===== config.mk =====
export PLATFORM = ihp-sg13g2
export DESIGN_NAME = fpu_fadd_sub_flat
export DESIGN_NICKNAME = d
export VERILOG_FILES = /design/src/rtl/fpu_fadd_sub_if.sv /design/src/rtl/fpu_fadd_sub.sv /design/src/flat_wrapper.sv
export SDC_FILE = /design/constraint.sdc
export NUM_CORES = 1
export LEC_CHECK = 0
export BUFFER_PORTS_ARGS = -buffer_cell sg13g2_buf_2
export CAP_MARGIN = 20
export CORE_MARGIN = 17
export CORE_UTILIZATION = 60
export CTS_BUF_LIST = sg13g2_buf_8
export DETAILED_ROUTE_END_ITERATION = 16
export PLACE_DENSITY = 0.77
export SYNTH_ARGS = -nofsm -noshare
export SYNTH_HDL_FRONTEND = slang
export SYNTH_SLANG_ARGS = --single-unit

===== constraint.sdc =====
create_clock -name fpu_clk -period 11.8 [get_ports fpu_clk]
set_input_delay 0.59 -clock fpu_clk [delete_from_list [all_inputs] [get_ports fpu_clk]]
set_output_delay 0.59 -clock fpu_clk [all_outputs]
set_load 0.01 [all_outputs]

===== src/rtl/fpu_fadd_sub_if.sv =====
// Operand/result bundle between the FPU issue logic and the add/sub core.
interface fpu_fadd_sub_if;
    logic        faddsub_en_i;
    logic        faddsub_sel_i;
    logic        faddsub_sign1_i;
    logic [7:0]  faddsub_exp1_i;
    logic [23:0] faddsub_scfnd1_i;
    logic        faddsub_sign2_i;
    logic [7:0]  faddsub_exp2_i;
    logic [23:0] faddsub_scfnd2_i;
    logic        faddsub_sign_o;
    logic [7:0]  faddsub_exp_o;
    logic [22:0] faddsub_frac_o;
    logic [2:0]  faddsub_grs_bit_o;
    logic        faddsub_ready_o;

    modport master (
        output faddsub_en_i, faddsub_sel_i,
        output faddsub_sign1_i, faddsub_exp1_i, faddsub_scfnd1_i,
        output faddsub_sign2_i, faddsub_exp2_i, faddsub_scfnd2_i,
        input  faddsub_sign_o, faddsub_exp_o, faddsub_frac_o,
        input  faddsub_grs_bit_o, faddsub_ready_o
    );

    modport slave (
        input  faddsub_en_i, faddsub_sel_i,
        input  faddsub_sign1_i, faddsub_exp1_i, faddsub_scfnd1_i,
        input  faddsub_sign2_i, faddsub_exp2_i, faddsub_scfnd2_i,
        output faddsub_sign_o, faddsub_exp_o, faddsub_frac_o,
        output faddsub_grs_bit_o, faddsub_ready_o
    );
endinterface


===== src/rtl/fpu_fadd_sub.sv =====
// Multi-cycle single-precision add/subtract core. Produces an unrounded,
// normalised result with guard/round/sticky bits for the rounding stage.
module fpu_fadd_sub #(
    parameter int         OPERAND_WIDTH     = 32,
    parameter int         EXPONENT_WIDTH    = 8,
    parameter int         FRACTION_WIDTH    = 23,
    parameter int         SIGNIFICAND_WIDTH = FRACTION_WIDTH + 1,
    parameter logic [7:0] BIASING_CONSTANT  = 8'h7F
) (
    input  logic          fpu_clk,
    input  logic          fpu_rst,
    fpu_fadd_sub_if.slave bus
);
    localparam int EW = EXPONENT_WIDTH;
    localparam int FW = FRACTION_WIDTH;
    localparam int SW = SIGNIFICAND_WIDTH;
    localparam int AW = SW + 3;              // aligned field {sig, G, R, S}
    localparam int XW = EW + 2;              // signed internal exponent
    localparam int LW = $clog2(AW + 1);
    localparam logic [EW-1:0]        EXP_ONES   = {BIASING_CONSTANT[EW-2:0], 1'b1};
    localparam logic signed [XW-1:0] EXP_ONES_X = $signed({2'b00, EXP_ONES});
    localparam logic signed [XW-1:0] ONE_X      = $signed({{(XW-1){1'b0}}, 1'b1});
    localparam logic [EW-1:0]        ONE_E      = {{(EW-1){1'b0}}, 1'b1};
    localparam logic [EW-1:0]        AW_E       = EW'(AW);
    localparam logic [FW-1:0]        QNAN_FRAC  = {1'b1, {(FW-1){1'b0}}};

    if (OPERAND_WIDTH != 1 + EXPONENT_WIDTH + FRACTION_WIDTH) begin : g_bad_width
        $error("fpu_fadd_sub: OPERAND_WIDTH does not match exponent and fraction widths");
    end

    typedef enum logic [2:0] {
        ST_IDLE   = 3'd0,
        ST_ALIGN  = 3'd1,
        ST_ADDSUB = 3'd2,
        ST_NORM   = 3'd3,
        ST_DONE   = 3'd4
    } state_t;

    state_t               state_r, state_nxt_s;
    logic                 cap_en_s, align_en_s, add_en_s, norm_en_s, out_en_s;
    logic                 sel_r, sign1_r, sign2_r;
    logic [EW-1:0]        exp1_r, exp2_r;
    logic [SW-1:0]        scfnd1_r, scfnd2_r;
    logic [SW-1:0]        a_sig_r;
    logic [AW-1:0]        b_al_r;
    logic signed [XW-1:0] exp_a_r;
    logic                 sign_r, eff_sub_r, spec_r, spec_nan_r, spec_sign_r;
    logic [AW:0]          sum_r;
    logic                 res_sign_r, out_sign_r, ready_r;
    logic [EW-1:0]        res_exp_r, out_exp_r;
    logic [FW-1:0]        res_frac_r, out_frac_r;
    logic [2:0]           res_grs_r, out_grs_r;

    logic [EW-1:0]        eexp1_s, eexp2_s, eexp_a_s, eexp_b_s, dist_s;
    logic [SW-1:0]        sig_a_s, sig_b_s;
    logic [AW-1:0]        b_field_s, b_shift_s, b_mask_s, b_al_s;
    logic                 swap_s, sign_s, eff_sub_s, spec_s, spec_nan_s, spec_sign_s;
    logic                 inf1_s, inf2_s, nan1_s, nan2_s;
    logic [AW:0]          a_ext_s, b_ext_s, sum_s;
    logic [LW-1:0]        lz_s;
    logic signed [XW-1:0] lz_x_s, limit_s, norm_exp_s;
    logic [XW-1:0]        shamt_s;
    logic [AW-1:0]        mant_s;
    logic                 n_sign_s;
    logic [EW-1:0]        n_exp_s;
    logic [FW-1:0]        n_frac_s;
    logic [2:0]           n_grs_s;

    // Leading-zero count of the pre-normalisation magnitude (priority encoder).
    function automatic logic [LW-1:0] lzc(input logic [AW-1:0] v);
        logic [LW-1:0] n;
        n = LW'(AW);
        for (int i = 0; i < AW; i++) begin
            if (v[i]) n = LW'(AW - 1 - i);
        end
        return n;
    endfunction

    // State register.
    always_ff @(posedge fpu_clk or posedge fpu_rst) begin
        if (fpu_rst) state_r <= ST_IDLE;
        else         state_r <= state_nxt_s;
    end

    // Next state: one step per edge while en is held, any drop of en aborts to IDLE.
    always_comb begin
        state_nxt_s = ST_IDLE;
        if (bus.faddsub_en_i) begin
            case (state_r)
                ST_IDLE:   state_nxt_s = ST_ALIGN;
                ST_ALIGN:  state_nxt_s = ST_ADDSUB;
                ST_ADDSUB: state_nxt_s = ST_NORM;
                ST_NORM:   state_nxt_s = ST_DONE;
                ST_DONE:   state_nxt_s = ST_DONE;
                default:   state_nxt_s = ST_IDLE;
            endcase
        end else begin
            state_nxt_s = ST_IDLE;
        end
    end

    // Stage load strobes decoded from the current state.
    always_comb begin
        cap_en_s   = 1'b0;
        align_en_s = 1'b0;
        add_en_s   = 1'b0;
        norm_en_s  = 1'b0;
        out_en_s   = 1'b0;
        if (bus.faddsub_en_i) begin
            case (state_r)
                ST_IDLE:   cap_en_s   = 1'b1;
                ST_ALIGN:  align_en_s = 1'b1;
                ST_ADDSUB: add_en_s   = 1'b1;
                ST_NORM:   norm_en_s  = 1'b1;
                ST_DONE:   out_en_s   = 1'b1;
                default:   cap_en_s   = 1'b0;
            endcase
        end else begin
            cap_en_s = 1'b0;
        end
    end

    // Operand capture; inputs are ignored once the operation has started.
    always_ff @(posedge fpu_clk or posedge fpu_rst) begin
        if (fpu_rst) begin
            sel_r    <= 1'b0;              sign1_r  <= 1'b0;            sign2_r <= 1'b0;
            exp1_r   <= {EW{1'b0}};        exp2_r   <= {EW{1'b0}};
            scfnd1_r <= {SW{1'b0}};        scfnd2_r <= {SW{1'b0}};
        end else if (cap_en_s) begin
            sel_r    <= bus.faddsub_sel_i;
            sign1_r  <= bus.faddsub_sign1_i;  sign2_r  <= bus.faddsub_sign2_i;
            exp1_r   <= bus.faddsub_exp1_i;   exp2_r   <= bus.faddsub_exp2_i;
            scfnd1_r <= bus.faddsub_scfnd1_i; scfnd2_r <= bus.faddsub_scfnd2_i;
        end
    end

    // Alignment: order by magnitude, shift the smaller operand, classify specials.
    always_comb begin
        if (exp1_r == {EW{1'b0}}) eexp1_s = ONE_E; else eexp1_s = exp1_r;
        if (exp2_r == {EW{1'b0}}) eexp2_s = ONE_E; else eexp2_s = exp2_r;
        swap_s = ({eexp2_s, scfnd2_r} > {eexp1_s, scfnd1_r});
        if (swap_s) begin
            eexp_a_s = eexp2_s; eexp_b_s = eexp1_s; sig_a_s = scfnd2_r; sig_b_s = scfnd1_r;
        end else begin
            eexp_a_s = eexp1_s; eexp_b_s = eexp2_s; sig_a_s = scfnd1_r; sig_b_s = scfnd2_r;
        end
        dist_s    = eexp_a_s - eexp_b_s;
        b_field_s = {sig_b_s, 3'b000};
        b_shift_s = {AW{1'b0}};
        b_mask_s  = {AW{1'b0}};
        if (dist_s >= AW_E) begin
            b_al_s = {{(AW-1){1'b0}}, |sig_b_s};
        end else begin
            b_shift_s = b_field_s >> dist_s;
            b_mask_s  = ~({AW{1'b1}} << dist_s);
            b_al_s    = {b_shift_s[AW-1:1], b_shift_s[0] | (|(b_field_s & b_mask_s))};
        end
        eff_sub_s  = sign1_r ^ sign2_r ^ sel_r;
        sign_s     = swap_s ? (sign2_r ^ sel_r) : sign1_r;
        inf1_s     = (exp1_r == EXP_ONES) && (scfnd1_r[FW-1:0] == {FW{1'b0}});
        inf2_s     = (exp2_r == EXP_ONES) && (scfnd2_r[FW-1:0] == {FW{1'b0}});
        nan1_s     = (exp1_r == EXP_ONES) && (scfnd1_r[FW-1:0] != {FW{1'b0}});
        nan2_s     = (exp2_r == EXP_ONES) && (scfnd2_r[FW-1:0] != {FW{1'b0}});
        spec_s     = (exp1_r == EXP_ONES) || (exp2_r == EXP_ONES);
        spec_nan_s = nan1_s | nan2_s | (inf1_s & inf2_s & eff_sub_s);
        if (spec_nan_s)               spec_sign_s = 1'b0;
        else if (exp1_r == EXP_ONES)  spec_sign_s = sign1_r;
        else                          spec_sign_s = sign2_r ^ sel_r;
    end

    // Alignment stage register.
    always_ff @(posedge fpu_clk or posedge fpu_rst) begin
        if (fpu_rst) begin
            a_sig_r <= {SW{1'b0}}; b_al_r <= {AW{1'b0}}; exp_a_r <= {XW{1'b0}};
            sign_r  <= 1'b0; eff_sub_r <= 1'b0; spec_r <= 1'b0;
            spec_nan_r <= 1'b0; spec_sign_r <= 1'b0;
        end else if (align_en_s) begin
            a_sig_r <= sig_a_s; b_al_r <= b_al_s; exp_a_r <= $signed({2'b00, eexp_a_s});
            sign_r  <= sign_s; eff_sub_r <= eff_sub_s; spec_r <= spec_s;
            spec_nan_r <= spec_nan_s; spec_sign_r <= spec_sign_s;
        end
    end

    // Magnitude add or subtract; A >= B so the difference never goes negative.
    always_comb begin
        a_ext_s = {1'b0, a_sig_r, 3'b000};
        b_ext_s = {1'b0, b_al_r};
        if (eff_sub_r) sum_s = a_ext_s - b_ext_s;
        else           sum_s = a_ext_s + b_ext_s;
    end

    // Add/subtract stage register.
    always_ff @(posedge fpu_clk or posedge fpu_rst) begin
        if (fpu_rst)       sum_r <= {(AW+1){1'b0}};
        else if (add_en_s) sum_r <= sum_s;
    end

    // Normalisation and final result selection (special > zero > overflow > finite).
    always_comb begin
        lz_s    = lzc(sum_r[AW-1:0]);
        lz_x_s  = $signed({{(XW-LW){1'b0}}, lz_s});
        limit_s = exp_a_r - ONE_X;
        shamt_s = {XW{1'b0}};
        if (sum_r[AW]) begin
            mant_s     = {sum_r[AW:2], sum_r[1] | sum_r[0]};
            norm_exp_s = exp_a_r + ONE_X;
        end else if (lz_x_s > limit_s) begin
            // Shift limited so the exponent bottoms out at the subnormal range.
            shamt_s    = limit_s;
            mant_s     = sum_r[AW-1:0] << shamt_s;
            norm_exp_s = {XW{1'b0}};
        end else begin
            shamt_s    = lz_x_s;
            mant_s     = sum_r[AW-1:0] << shamt_s;
            norm_exp_s = exp_a_r - lz_x_s;
        end
        if (spec_r) begin
            n_sign_s = spec_sign_r;
            n_exp_s  = EXP_ONES;
            n_frac_s = spec_nan_r ? QNAN_FRAC : {FW{1'b0}};
            n_grs_s  = 3'b000;
        end else if (sum_r == {(AW+1){1'b0}}) begin
            n_sign_s = 1'b0; n_exp_s = {EW{1'b0}}; n_frac_s = {FW{1'b0}}; n_grs_s = 3'b000;
        end else if (norm_exp_s >= EXP_ONES_X) begin
            n_sign_s = sign_r; n_exp_s = EXP_ONES; n_frac_s = {FW{1'b0}}; n_grs_s = 3'b000;
        end else begin
            n_sign_s = sign_r;
            n_exp_s  = mant_s[AW-1] ? norm_exp_s[EW-1:0] : {EW{1'b0}};
            n_frac_s = mant_s[AW-2:3];
            n_grs_s  = mant_s[2:0];
        end
    end

    // Normalisation stage register.
    always_ff @(posedge fpu_clk or posedge fpu_rst) begin
        if (fpu_rst) begin
            res_sign_r <= 1'b0; res_exp_r <= {EW{1'b0}};
            res_frac_r <= {FW{1'b0}}; res_grs_r <= 3'b000;
        end else if (norm_en_s) begin
            res_sign_r <= n_sign_s; res_exp_r <= n_exp_s;
            res_frac_r <= n_frac_s; res_grs_r <= n_grs_s;
        end
    end

    // Output registers: result published in DONE, held after an abort; ready tracks DONE.
    always_ff @(posedge fpu_clk or posedge fpu_rst) begin
        if (fpu_rst) begin
            out_sign_r <= 1'b0; out_exp_r <= {EW{1'b0}};
            out_frac_r <= {FW{1'b0}}; out_grs_r <= 3'b000; ready_r <= 1'b0;
        end else begin
            ready_r <= out_en_s;
            if (out_en_s) begin
                out_sign_r <= res_sign_r; out_exp_r <= res_exp_r;
                out_frac_r <= res_frac_r; out_grs_r <= res_grs_r;
            end
        end
    end

    assign bus.faddsub_sign_o    = out_sign_r;
    assign bus.faddsub_exp_o     = out_exp_r;
    assign bus.faddsub_frac_o    = out_frac_r;
    assign bus.faddsub_grs_bit_o = out_grs_r;
    assign bus.faddsub_ready_o   = ready_r;
endmodule


===== src/flat_wrapper.sv =====
// flat-port wrapper written by rule: the top's interface ports become plain ports
module fpu_fadd_sub_flat 
#(
    parameter int         OPERAND_WIDTH     = 32,
    parameter int         EXPONENT_WIDTH    = 8,
    parameter int         FRACTION_WIDTH    = 23,
    parameter int         SIGNIFICAND_WIDTH = FRACTION_WIDTH + 1,
    parameter logic [7:0] BIASING_CONSTANT  = 8'h7F
)
  (fpu_clk, fpu_rst, bus_faddsub_en_i, bus_faddsub_sel_i, bus_faddsub_sign1_i, bus_faddsub_exp1_i, bus_faddsub_scfnd1_i, bus_faddsub_sign2_i, bus_faddsub_exp2_i, bus_faddsub_scfnd2_i, bus_faddsub_sign_o, bus_faddsub_exp_o, bus_faddsub_frac_o, bus_faddsub_grs_bit_o, bus_faddsub_ready_o);
  fpu_fadd_sub_if bus_i ();
  input  logic fpu_clk;
  input  logic fpu_rst;
  input wire logic [$bits(bus_i.faddsub_en_i)-1:0] bus_faddsub_en_i;
  input wire logic [$bits(bus_i.faddsub_sel_i)-1:0] bus_faddsub_sel_i;
  input wire logic [$bits(bus_i.faddsub_sign1_i)-1:0] bus_faddsub_sign1_i;
  input wire logic [$bits(bus_i.faddsub_exp1_i)-1:0] bus_faddsub_exp1_i;
  input wire logic [$bits(bus_i.faddsub_scfnd1_i)-1:0] bus_faddsub_scfnd1_i;
  input wire logic [$bits(bus_i.faddsub_sign2_i)-1:0] bus_faddsub_sign2_i;
  input wire logic [$bits(bus_i.faddsub_exp2_i)-1:0] bus_faddsub_exp2_i;
  input wire logic [$bits(bus_i.faddsub_scfnd2_i)-1:0] bus_faddsub_scfnd2_i;
  output wire logic [$bits(bus_i.faddsub_sign_o)-1:0] bus_faddsub_sign_o;
  output wire logic [$bits(bus_i.faddsub_exp_o)-1:0] bus_faddsub_exp_o;
  output wire logic [$bits(bus_i.faddsub_frac_o)-1:0] bus_faddsub_frac_o;
  output wire logic [$bits(bus_i.faddsub_grs_bit_o)-1:0] bus_faddsub_grs_bit_o;
  output wire logic [$bits(bus_i.faddsub_ready_o)-1:0] bus_faddsub_ready_o;
  assign bus_i.faddsub_en_i = bus_faddsub_en_i;
  assign bus_i.faddsub_sel_i = bus_faddsub_sel_i;
  assign bus_i.faddsub_sign1_i = bus_faddsub_sign1_i;
  assign bus_i.faddsub_exp1_i = bus_faddsub_exp1_i;
  assign bus_i.faddsub_scfnd1_i = bus_faddsub_scfnd1_i;
  assign bus_i.faddsub_sign2_i = bus_faddsub_sign2_i;
  assign bus_i.faddsub_exp2_i = bus_faddsub_exp2_i;
  assign bus_i.faddsub_scfnd2_i = bus_faddsub_scfnd2_i;
  assign bus_faddsub_sign_o = bus_i.faddsub_sign_o;
  assign bus_faddsub_exp_o = bus_i.faddsub_exp_o;
  assign bus_faddsub_frac_o = bus_i.faddsub_frac_o;
  assign bus_faddsub_grs_bit_o = bus_i.faddsub_grs_bit_o;
  assign bus_faddsub_ready_o = bus_i.faddsub_ready_o;
  fpu_fadd_sub #(.OPERAND_WIDTH(OPERAND_WIDTH), .EXPONENT_WIDTH(EXPONENT_WIDTH), .FRACTION_WIDTH(FRACTION_WIDTH), .SIGNIFICAND_WIDTH(SIGNIFICAND_WIDTH), .BIASING_CONSTANT(BIASING_CONSTANT)) u_core (.fpu_clk(fpu_clk), .fpu_rst(fpu_rst), .bus(bus_i));
endmodule

==> results of run 1 <==
## worst paths after layout
kind	end	cells after the start
max in group asynchronous	u_core.b_al_r[9]	9
min	u_core.res_frac_r[1]	2
min in group asynchronous	u_core.bus.faddsub_exp_o[6]	2
min reg2reg	u_core.res_frac_r[1]	2
max	u_core.res_exp_r[6]	14
max reg2reg	u_core.res_exp_r[6]	14
## metal layers
layer / vias to the layer above / share of wire (%) / routed length (um)
Metal1: 8800 / - / -
Metal2: 8285 / 45 / 34980
Metal3: 1064 / 45 / 35080
Metal4: 43 / 8.8 / 6821
Metal5: - / 0.62 / 479
## worst max-delay path, stage by stage, from the launching register on
cell      delay (ns)
dfrbpq_1        0.26
nor4_2          0.30
nand4_1         0.52
mux2_1          0.25
a221oi_1        0.37
nand3_1         0.27
a22oi_1         0.23
and2_2          0.24
buf_1           0.21
mux2_1          0.24
a221oi_1        0.17
a21oi_1         0.11
a221oi_1        0.53
or2_1           0.20
a22oi_1         0.05
## through the flow
step	cell area, um2	setup WS, ns	instances	hold slack, ns
final	35530	7.728	2495	0.2809
after global routing	35530	7.397	2495	0.2989
after CTS	35530	7.822	2495	0.2847
after detailed placement	34520	7.849	2448	0.2762
after global placement	34520	7.992	2448	0.2730
after floorplan	35010	7.061	2438	0.2621
## flip-flops by register name, indices dropped and copies added, names as in the netlist, 3 cells and up
register and count:
u_core.b_al_r 27, u_core.scfnd2_r 24, u_core.sum_r 28, u_core.a_sig_r 24
u_core.res_exp_r 8, u_core.res_grs_r 3, u_core.res_frac_r 23, u_core.state_r 3
u_core.exp_a_r 8, u_core.exp2_r 8, u_core.bus.faddsub_exp_o 8, u_core.bus.faddsub_grs_bit_o 3
u_core.exp1_r 8, u_core.bus.faddsub_frac_o 23, u_core.scfnd1_r 24
## layout by cell type (no fill, tap or decap), types with 55 or more instances in the layout
cell      instances
a21oi_1         146
a22oi_1          64
buf_1           232
buf_2           105
dfrbpq_1        233
inv_1           104
mux2_1          210
nand2_1         246
nand2b_1         70
nand3_1          79
nor2_1          150
nor2b_1          55
nor3_1           68
o21ai_1         242
## area by class of cell
cell class	instances	area, um2	area share, %
sequential	233	11410	32.13
clock buffer	41	967.1	2.722
clock inverter	6	34.47	0.09704
inverter	102	564.3	1.588
timing repair buffer	337	2636	7.421
multi-input combinational	1776	19910	56.04
## kinds of logic (layout without fill, tap and decap cells)
| family | Yosys count | in the layout | synth area share, % |
|---|---|---|---|
| xor gates and xnor gates | 63 | 63 | 2.612 |
| DFF | 233 | 233 | 32.61 |
| AOI/OAI and AO/OA | 565 | 565 | 16.44 |
| muxes | 248 | 248 | 15.02 |
| and+or+nand+nor | 900 | 900 | 22.79 |
| buffers and inverters | 429 | 486 | 10.52 |
==> impl_metrics.yaml, run 1 <==
die:
  num_rows: 63
  die_area_um2: 75930
  tap_cells: 0
  start_util_pct: 61.01
  ios: 106
  die_w_um: 275.5
  fp.coreArea_um2: 57380
  die_h_um: 275.5
drt:
  wl_per_cell_um: 31.00
  drc: 0
  finalWirelength_um: 77360
  drt_iter0_markers: 1789
  dr.pass1.iters: 5
  vias_per_cell: 7.291
  ant_nets: 0
  num_vias: 18190
worst_hold_path:
  hp-start: "u_core.res_frac_r[1]"
  hold_class: "reg -> reg"
clock_network:
  clockBufferDepth: 3
  post-cts-setup-buffers: 0
  cts_resized: 0
  cts_hold_buf: 0
  cts_tree: "done"
  clockRootBuffer: "buf_8"
  clkTransAtPathRegs_ns: 0.04
  clock_latency_ns: 0.28
  htree_levels: 3
  cts.sink_count: 233
  cts_buffers: 39
yosys:
  synth_seq_cells: 233
  syn-num-nets: 2508
  yosysSeqAreaShare_pct: 32.61
  synth_top_area_cell: "dfrbpq_1"
  synthDistinctLibCells: 39
  yosys-top-cells-area: "dfrbpq_1 (33%), mux2_1 (11%), o21ai_1 (6.3%)"
  syn_area_um2: 35010
  synth-main-ff-cell: "dfrbpq_1"
  synthTopCellsByCount: "nand2_1 (246), o21ai_1 (242), dfrbpq_1 (233)"
  synthCells: 2438
  yosysMostFrequentCell: "nand2_1"
  synth_area_per_cell_um2: 14.36
  ys_warn_count: 1
  synth_top_area_share_pct: 32.61
global_route:
  grt_pass1_vias: 17790
  grtUsagemetal4_pct: 1.368
  antenna_found_initial: 0
  use_metal3_pct: 21.22
  grt_max_degree: 9
  grt_usage_pct: 13.02
  grt_pass1_wl_um: 119400
  top_usage_layer: "Metal2"
  grtUsagemetal2_pct: 30.45
  overflow: 0
sta:
  finalSetupViolCount: 0
  drv_fanout: 0
  rsz0062_at_grt: "no"
  fin_crit_ns: 4.072
  drv_slew: 0
  max_slew.worst_pin.slew_ns: 0.5789
  relSlewSlack_pct: 76.91
  skew_ns: 0.01602
  fmax_mhz: 245.6
  finalCritPeriodShare_pct: 34.51
  finalSetupTns_ns: 0
  hold_viol_final: 0
setup_path:
  worst-r2r-setup-slack_ns: 7.73
  r2r_start: "u_core.sum_r[19]"
  startpoint: "u_core.sum_r[19]"
  crit_type: "reg -> reg"
  end_kind: "register"
  cp.required_ns: 11.95
  critPathMaxFanout: 8
  cp.arrival_ns: 4.23
  worstSetupStartpointType: "register"
final_layout:
  finish.utilization_pct: 61.91
  fin_nets: 2559
  fill_cells: 3025
  area_growth_pct: 1.482
  antenna_cells: 0
  drive_above_1_share_pct: 6.774
placed_design:
  portBuffers: 105
  dpl.hpwl_um: 62430
  gp_congestion: 0.5684
status:
  status: "finished, final reports clean"
flow_run:
  max-cap-violations: 0
Power of run 1 is not shown: default switching activity piles up to over one toggle a cycle in this logic, so the estimate is an artifact.
==> run 2: changes to the inputs <==
- ABC_AREA: not set -> 1
- PLACE_DENSITY: 0.77 -> 0.78
- clock period: 11.8 -> 3.79 ns (I/O delays scaled with it)
==> run 2 against run 1 <==
Compared with the run above: synthesized cell count rose by 1.6%; via count fell by 5.4%; core utilization rose by 2.3 points; non-clock buffer count fell by 39; die area fell by 11%; largest cell class unchanged; highest routed layer unchanged.
==> impl_metrics.yaml, run 2 <==
status:
  status: "finished, final reports clean"
die:
  tap_cells: 0
  num_rows: 59
  fp.coreArea_um2: 50310
  die_w_um: 259.9
  ios: 106
  start_util_pct: 60.87
  die_area_um2: 67560
  die_h_um: 259.9
power_and_ir_drop:
  vdd_drop_max_mv: 12.81
  cellPowerDensity_nw_per_um2: 405.8
  power.leakage_uw: 1.266
yosys:
  synth-compound-area-share_pct: 15.53
  ys_warn_count: 1
  synth-main-ff-cell: "dfrbpq_1"
  synthCells: 2476
  synth_xor_area_share_pct: 2.180
  synth_comb_area_leader: "simple AND/OR/NAND/NOR gates"
  synthSimpleGateAreaFrac_pct: 32.79
  syn-num-nets: 2546
  syn_area_um2: 30630
  yosysSeqAreaShare_pct: 37.27
  synth_top_area_share_pct: 37.27
  yosysMostFrequentCell: "nand2_1"
  synthDistinctLibCells: 35
  synth_top_area_cell: "dfrbpq_1"
  yosys-top-cells-area: "dfrbpq_1 (37%), nand2_1 (12%), nor2_1 (7.8%)"
  synthMuxAreaShare_pct: 2.014
  synth_seq_cells: 233
  synthTopCellsByCount: "nand2_1 (501), nor2_1 (331), o21ai_1 (234)"
  synth_area_per_cell_um2: 12.37
worst_hold_path:
  hp-start: "bus_faddsub_scfnd2_i[6]"
  hold_class: "in -> reg"
  hold_end: "u_core.scfnd2_r[6]"
  hold_depth: 3
sta:
  finalSetupTns_ns: 0
  hold_viol_final: 0
  fin_ws_ns: 0.2516
  skew_ns: 0.01261
  fin_crit_ns: 3.538
  rsz0062_at_grt: "no"
  drv_slew: 0
  finalCritPeriodShare_pct: 93.36
  fmax_mhz: 282.6
  relSlewSlack_pct: 80.88
  finalSetupViolCount: 0
  max_slew.worst_pin.slew_ns: 0.4795
  drv_fanout: 0
  fin_hold_ws_ns: 0.08560
final_layout:
  antenna_cells: 0
  fin_nets: 2717
  final_common_cell: "nand2_1"
  largest_register_ffs: 28
  finalNonFillerCells: 2650
  drive_above_1_share_pct: 9.962
  largest_register: "u_core.sum_r"
  fin_area_um2: 32280
  final_cell_mix: "nand2_1 (501), nor2_1 (331), o21ai_1 (234), dfrbpq_1 (233), inv_1 (231)"
  largestRegisters: "u_core.sum_r (28), u_core.b_al_r (27)"
  area_growth_pct: 5.409
drt:
  drt_iter0_markers: 1382
  wl_per_cell_um: 25.40
  routed-wl-metal4_um: 6322
  wl_metal2_um: 33380
  drc: 0
  num_vias: 17210
  dr_wl_metal3_um: 27560
  vias_per_cell: 6.493
  finalWirelength_um: 67300
  ant_nets: 0
  dr.pass1.iters: 4
setup_path:
  critPathSlowestCell: "dfrbpq_1"
  cp.arrival_ns: 3.67
  r2r-end: "u_core.b_al_r[8]"
  end_kind: "register"
  reg2reg_depth: 37
  crit_family: "simple AND/OR/NAND/NOR gates"
  cpMostUsedCell: "nand2_2"
  cp_num_buf_inv: 4
  critPathMaxFanout: 8
  worstSetupStartpointType: "register"
  cp.required_ns: 3.92
  max_stage_delay_ns: 0.23
  r2r_start: "u_core.scfnd1_r[15]"
  worst-r2r-setup-slack_ns: 0.25
  crit_type: "reg -> reg"
clock_network:
  cts_tree: "done"
  clockBufferDepth: 3
  htree_levels: 3
  clkTransAtPathRegs_ns: 0.03
  clock_latency_ns: 0.28
  cts.sink_count: 233
  clockRootBuffer: "buf_8"
  cts_buffers: 39
  cts_hold_buf: 0
placed_design:
  dpl.hpwl_um: 56310
  post-place-ws_ns: 0.3728
  dp_cells: 2605
  portBuffers: 105
  gp_congestion: 0.5642
  place_area_um2: 31280
global_route:
  grt_pass1_wl_um: 105500
  overflow: 0
  antenna_found_initial: 0
  grt_pass1_vias: 16300
  grt_usage_pct: 12.92
  grt_max_degree: 9
flow_run:
  max-cap-violations: 0
## run 2: how the worst max path moves through the flow
stage	slack (ns)	cells past startpoint	endpoint	start
6_report	0.25	37	u_core.b_al_r[8]	u_core.scfnd1_r[15]
5_1_grt	0.02	37	u_core.b_al_r[16]	u_core.scfnd1_r[15]
4_1_cts	0.35	37	u_core.b_al_r[8]	u_core.scfnd1_r[15]
3_5_place_dp	0.37	37	u_core.b_al_r[8]	u_core.scfnd1_r[15]
3_3_place_gp	0.48	34	u_core.b_al_r[8]	u_core.scfnd1_r[22]
2_1_floorplan	1.13	36	u_core.b_al_r[0]	u_core.exp1_r[7]
## run 2: layout make-up
type                       count  area [um2]
clock buffer                  41       967.1
clock inverter                 3       23.59
fill                        2740       18030
multi-input combinational   1823       16080
inverter                     252        1433
timing repair buffer         298        2359
sequential                   233       11410
## run 2: cell families after synthesis
group / Yosys count
and+or+nand+nor: 1234
AOI/OAI and AO/OA: 509
buffers and inverters: 420
DFF: 233
xor gates and xnor gates: 46
muxes: 34
## run 2: worst reg2reg max path: cells and delay by family (launching register included)
kind / cells / stage delay, ns
AOI/OAI and AO/OA: 2 / 0.19
buffers and inverters: 4 / 0.54
and+or+nand+nor: 31 / 2.43
DFF: 1 / 0.23
## run 2: report_power, final
group	switching, uW	total, uW	internal (uW)
logic	4410	6660	2250
registers	514	5010	4500
clock network	625	1430	802
## run 2: repair_timing
action,4_1_cts,5_1_grt
gates resized for setup,0,1
setup endpoints to repair,0,2
setup buffers,0,1
## run 2: through the flow
stage / util [%] / total power (uW)
after CTS: 64.14 / 12960
after detailed placement: 62.17 / 11520
after floorplan: - / 10110
after global routing: 64.16 / 14010
after global placement: 62.17 / 11370
final: 64.16 / 13100
## run 2: per-layer routing
metal	global-route usage, %	part of all wire [%]	vias to the layer above
Metal5	0	0.059	-
Metal3	18.59	41	868
Metal2	33.79	50	7811
Metal4	1.109	9.4	6
Metal1	-	-	8522
No activity file was read; power rests on OpenSTA's default activity.
==> run 3: changes to the inputs <==
- BUFFER_PORTS_ARGS: -buffer_cell sg13g2_buf_2 -> not set
- DONT_BUFFER_PORTS: not set -> 1
- GPL_TIMING_DRIVEN: not set -> 1
- PLACE_DENSITY: 0.78 -> 0.76
- clock period: 3.79 -> 4.5 ns (I/O delays scaled with it)
==> run 3 against run 2 <==
Compared with the run above: power fell by 16%; hold slack got worse by 0.031 ns; sequential share of layout area rose by 1.1 points; first-iteration DRC count fell by 13%; clock power fell by 15%; cell area fell by 2.9%; die area did not move; combinational power fell by 17%; cell count fell by 4.0%; global-route usage fell by 0.081 points; setup slack improved by 0.45 ns; critical endpoint is now u_core.b_al_r[0]; largest cell class unchanged.
==> impl_metrics.yaml, run 3 (synthesis results as in run 2) <==
die:
  start_util_pct: 60.87
  fp.coreArea_um2: 50310
  ios: 106
  tap_cells: 0
  die_h_um: 259.9
  die_w_um: 259.9
  num_rows: 59
  die_area_um2: 67560
setup_path:
  crit_family: "simple AND/OR/NAND/NOR gates"
  cp_num_buf_inv: 5
  crit_type: "reg -> reg"
  worstSetupStartpointType: "register"
  cp.depth: 33
  end_kind: "register"
  critPathMaxFanout: 8
  cpMostUsedCell: "nand2_2"
  max_stage_delay_ns: 0.30
  reg2reg_depth: 33
  critPathSlowestCell: "nand4_1"
  cp.required_ns: 4.66
  cp.arrival_ns: 3.97
drt:
  drc: 0
  vias_per_cell: 6.545
  num_vias: 16660
  finalWirelength_um: 67170
  drt_iter0_markers: 1197
  dr.pass1.iters: 5
  wl_per_cell_um: 26.39
  ant_nets: 0
final_layout:
  final_cell_mix: "nand2_1 (501), nor2_1 (331), o21ai_1 (234), inv_1 (233), dfrbpq_1 (233)"
  antenna_cells: 0
  fin_nets: 2611
  finish.utilization_pct: 62.28
  regArea_um2: 11410
  largestRegisters: "u_core.sum_r (28), u_core.b_al_r (27)"
  area_growth_pct: 2.311
  drive_above_1_share_pct: 6.090
  largest_register: "u_core.sum_r"
  fill_cells: 2793
  largest_register_ffs: 28
  multi_input_area_um2: 16080
  final_common_cell: "nand2_1"
placed_design:
  post-place-ws_ns: 0.7300
  portBuffers: 0
  gp_congestion: 0.5747
  dpl.hpwl_um: 56290
sta:
  drv_fanout: 0
  rsz0062_at_grt: "no"
  fin_crit_ns: 3.801
  hold_viol_final: 0
  max_slew.worst_pin.slew_ns: 0.4977
  finalCritPeriodShare_pct: 84.48
  relSlewSlack_pct: 80.15
  skew_ns: 0.009987
  fin_hold_ws_ns: 0.05493
  finalSetupViolCount: 0
  drv_slew: 0
  fmax_mhz: 263.1
  finalSetupTns_ns: 0
  fin_ws_ns: 0.6986
power_and_ir_drop:
  p_seq_share_pct: 38.8
  p_clk_share_pct: 11.0
  netSwitchingPower_uw: 4691
  pwr-share-comb_pct: 50.2
  power.leakage_uw: 1.313
  switching_share_pct: 42.63
  cellPowerDensity_nw_per_um2: 351.2
  p_int_uw: 6312
  vdd_drop_max_mv: 19.15
clock_network:
  clockBufferDepth: 3
  cts_hold_buf: 0
  clkTransAtPathRegs_ns: 0.04
  cts_resized: 0
  cts_tree: "done"
  post-cts-setup-buffers: 0
  htree_levels: 3
  cts_buffers: 39
  clock_latency_ns: 0.28
  clockRootBuffer: "buf_8"
  cts.sink_count: 233
flow_run:
  max-cap-violations: 0
global_route:
  grt_pass1_vias: 15770
  grt_usage_pct: 12.84
  overflow: 0
  grt_max_degree: 9
  antenna_found_initial: 0
  grt_pass1_wl_um: 103900
worst_hold_path:
  hold_class: "in -> reg"
  hold_depth: 2
status:
  status: "finished, final reports clean"
[run 3: changes by cell type in the layout (fill, tap and decap cells not counted)]
cell and change:
buf_2 -108, inv_1 +2, buf_8 +1, inv_2 -1, inv_4 -1, buf_1 +2
[run 3: worst register-to-register path: cells and delay by family, from the launching register on]
family,cells,stage delay (ns)
buf+inv,5,0.93
simple gates,27,2.49
compound gates,1,0.06
flops,1,0.19
[run 3: final cells by class]
| type | instances | area share, % |
|---|---|---|
| multi-input cells | 1823 | 51.33 |
| inverters | 252 | 4.569 |
| flip-flops and latches | 233 | 36.43 |
| clock inverters | 3 | 0.05791 |
| repair buffers | 192 | 4.447 |
| clock buffers | 42 | 3.162 |
[run 3: worst paths after layout]
check | slack, ns | to | from
min in group asynchronous | 0.30 | u_core.sum_r[27] | fpu_rst
min | 0.05 | u_core.scfnd1_r[21] | bus_faddsub_scfnd1_i[21]
max reg2reg | 0.70 | u_core.b_al_r[0] | u_core.scfnd2_r[7]
max in group asynchronous | 3.01 | u_core.exp1_r[7] | fpu_rst
min reg2reg | 0.29 | u_core.res_frac_r[5] | u_core.res_frac_r[5]
max | 0.70 | u_core.b_al_r[0] | u_core.scfnd2_r[7]
[run 3: metal layers]
metal | vias up | track usage, % | wire [um]
Metal2 | 7494 | 32.70 | 31950
Metal5 | - | 0 | 187
Metal1 | 8318 | - | -
Metal4 | 16 | 1.223 | 6810
Metal3 | 828 | 19.06 | 28230
[run 3: power by group through the flow]
stage / Combinational (uW) / Sequential [uW] / Clock, uW
finish: 5530 / 4270 / 1210
global route: 6120 / 4340 / 1290
CTS: 5400 / 4280 / 1220
floorplan: 4470 / 4070 / 0
detailed placement: 5380 / 4300 / 0
global placement: 5260 / 4290 / 0
[run 3: metrics by stage]
| step | instances | cell area [um2] | total power (uW) |
|---|---|---|---|
| finish | 2545 | 31330 | 11000 |
| global placement | 2500 | 30320 | 9552 |
| floorplan | 2476 | 30630 | 8542 |
| detailed placement | 2500 | 30320 | 9681 |
| global route | 2545 | 31330 | 11750 |
| CTS | 2545 | 31330 | 10900 |
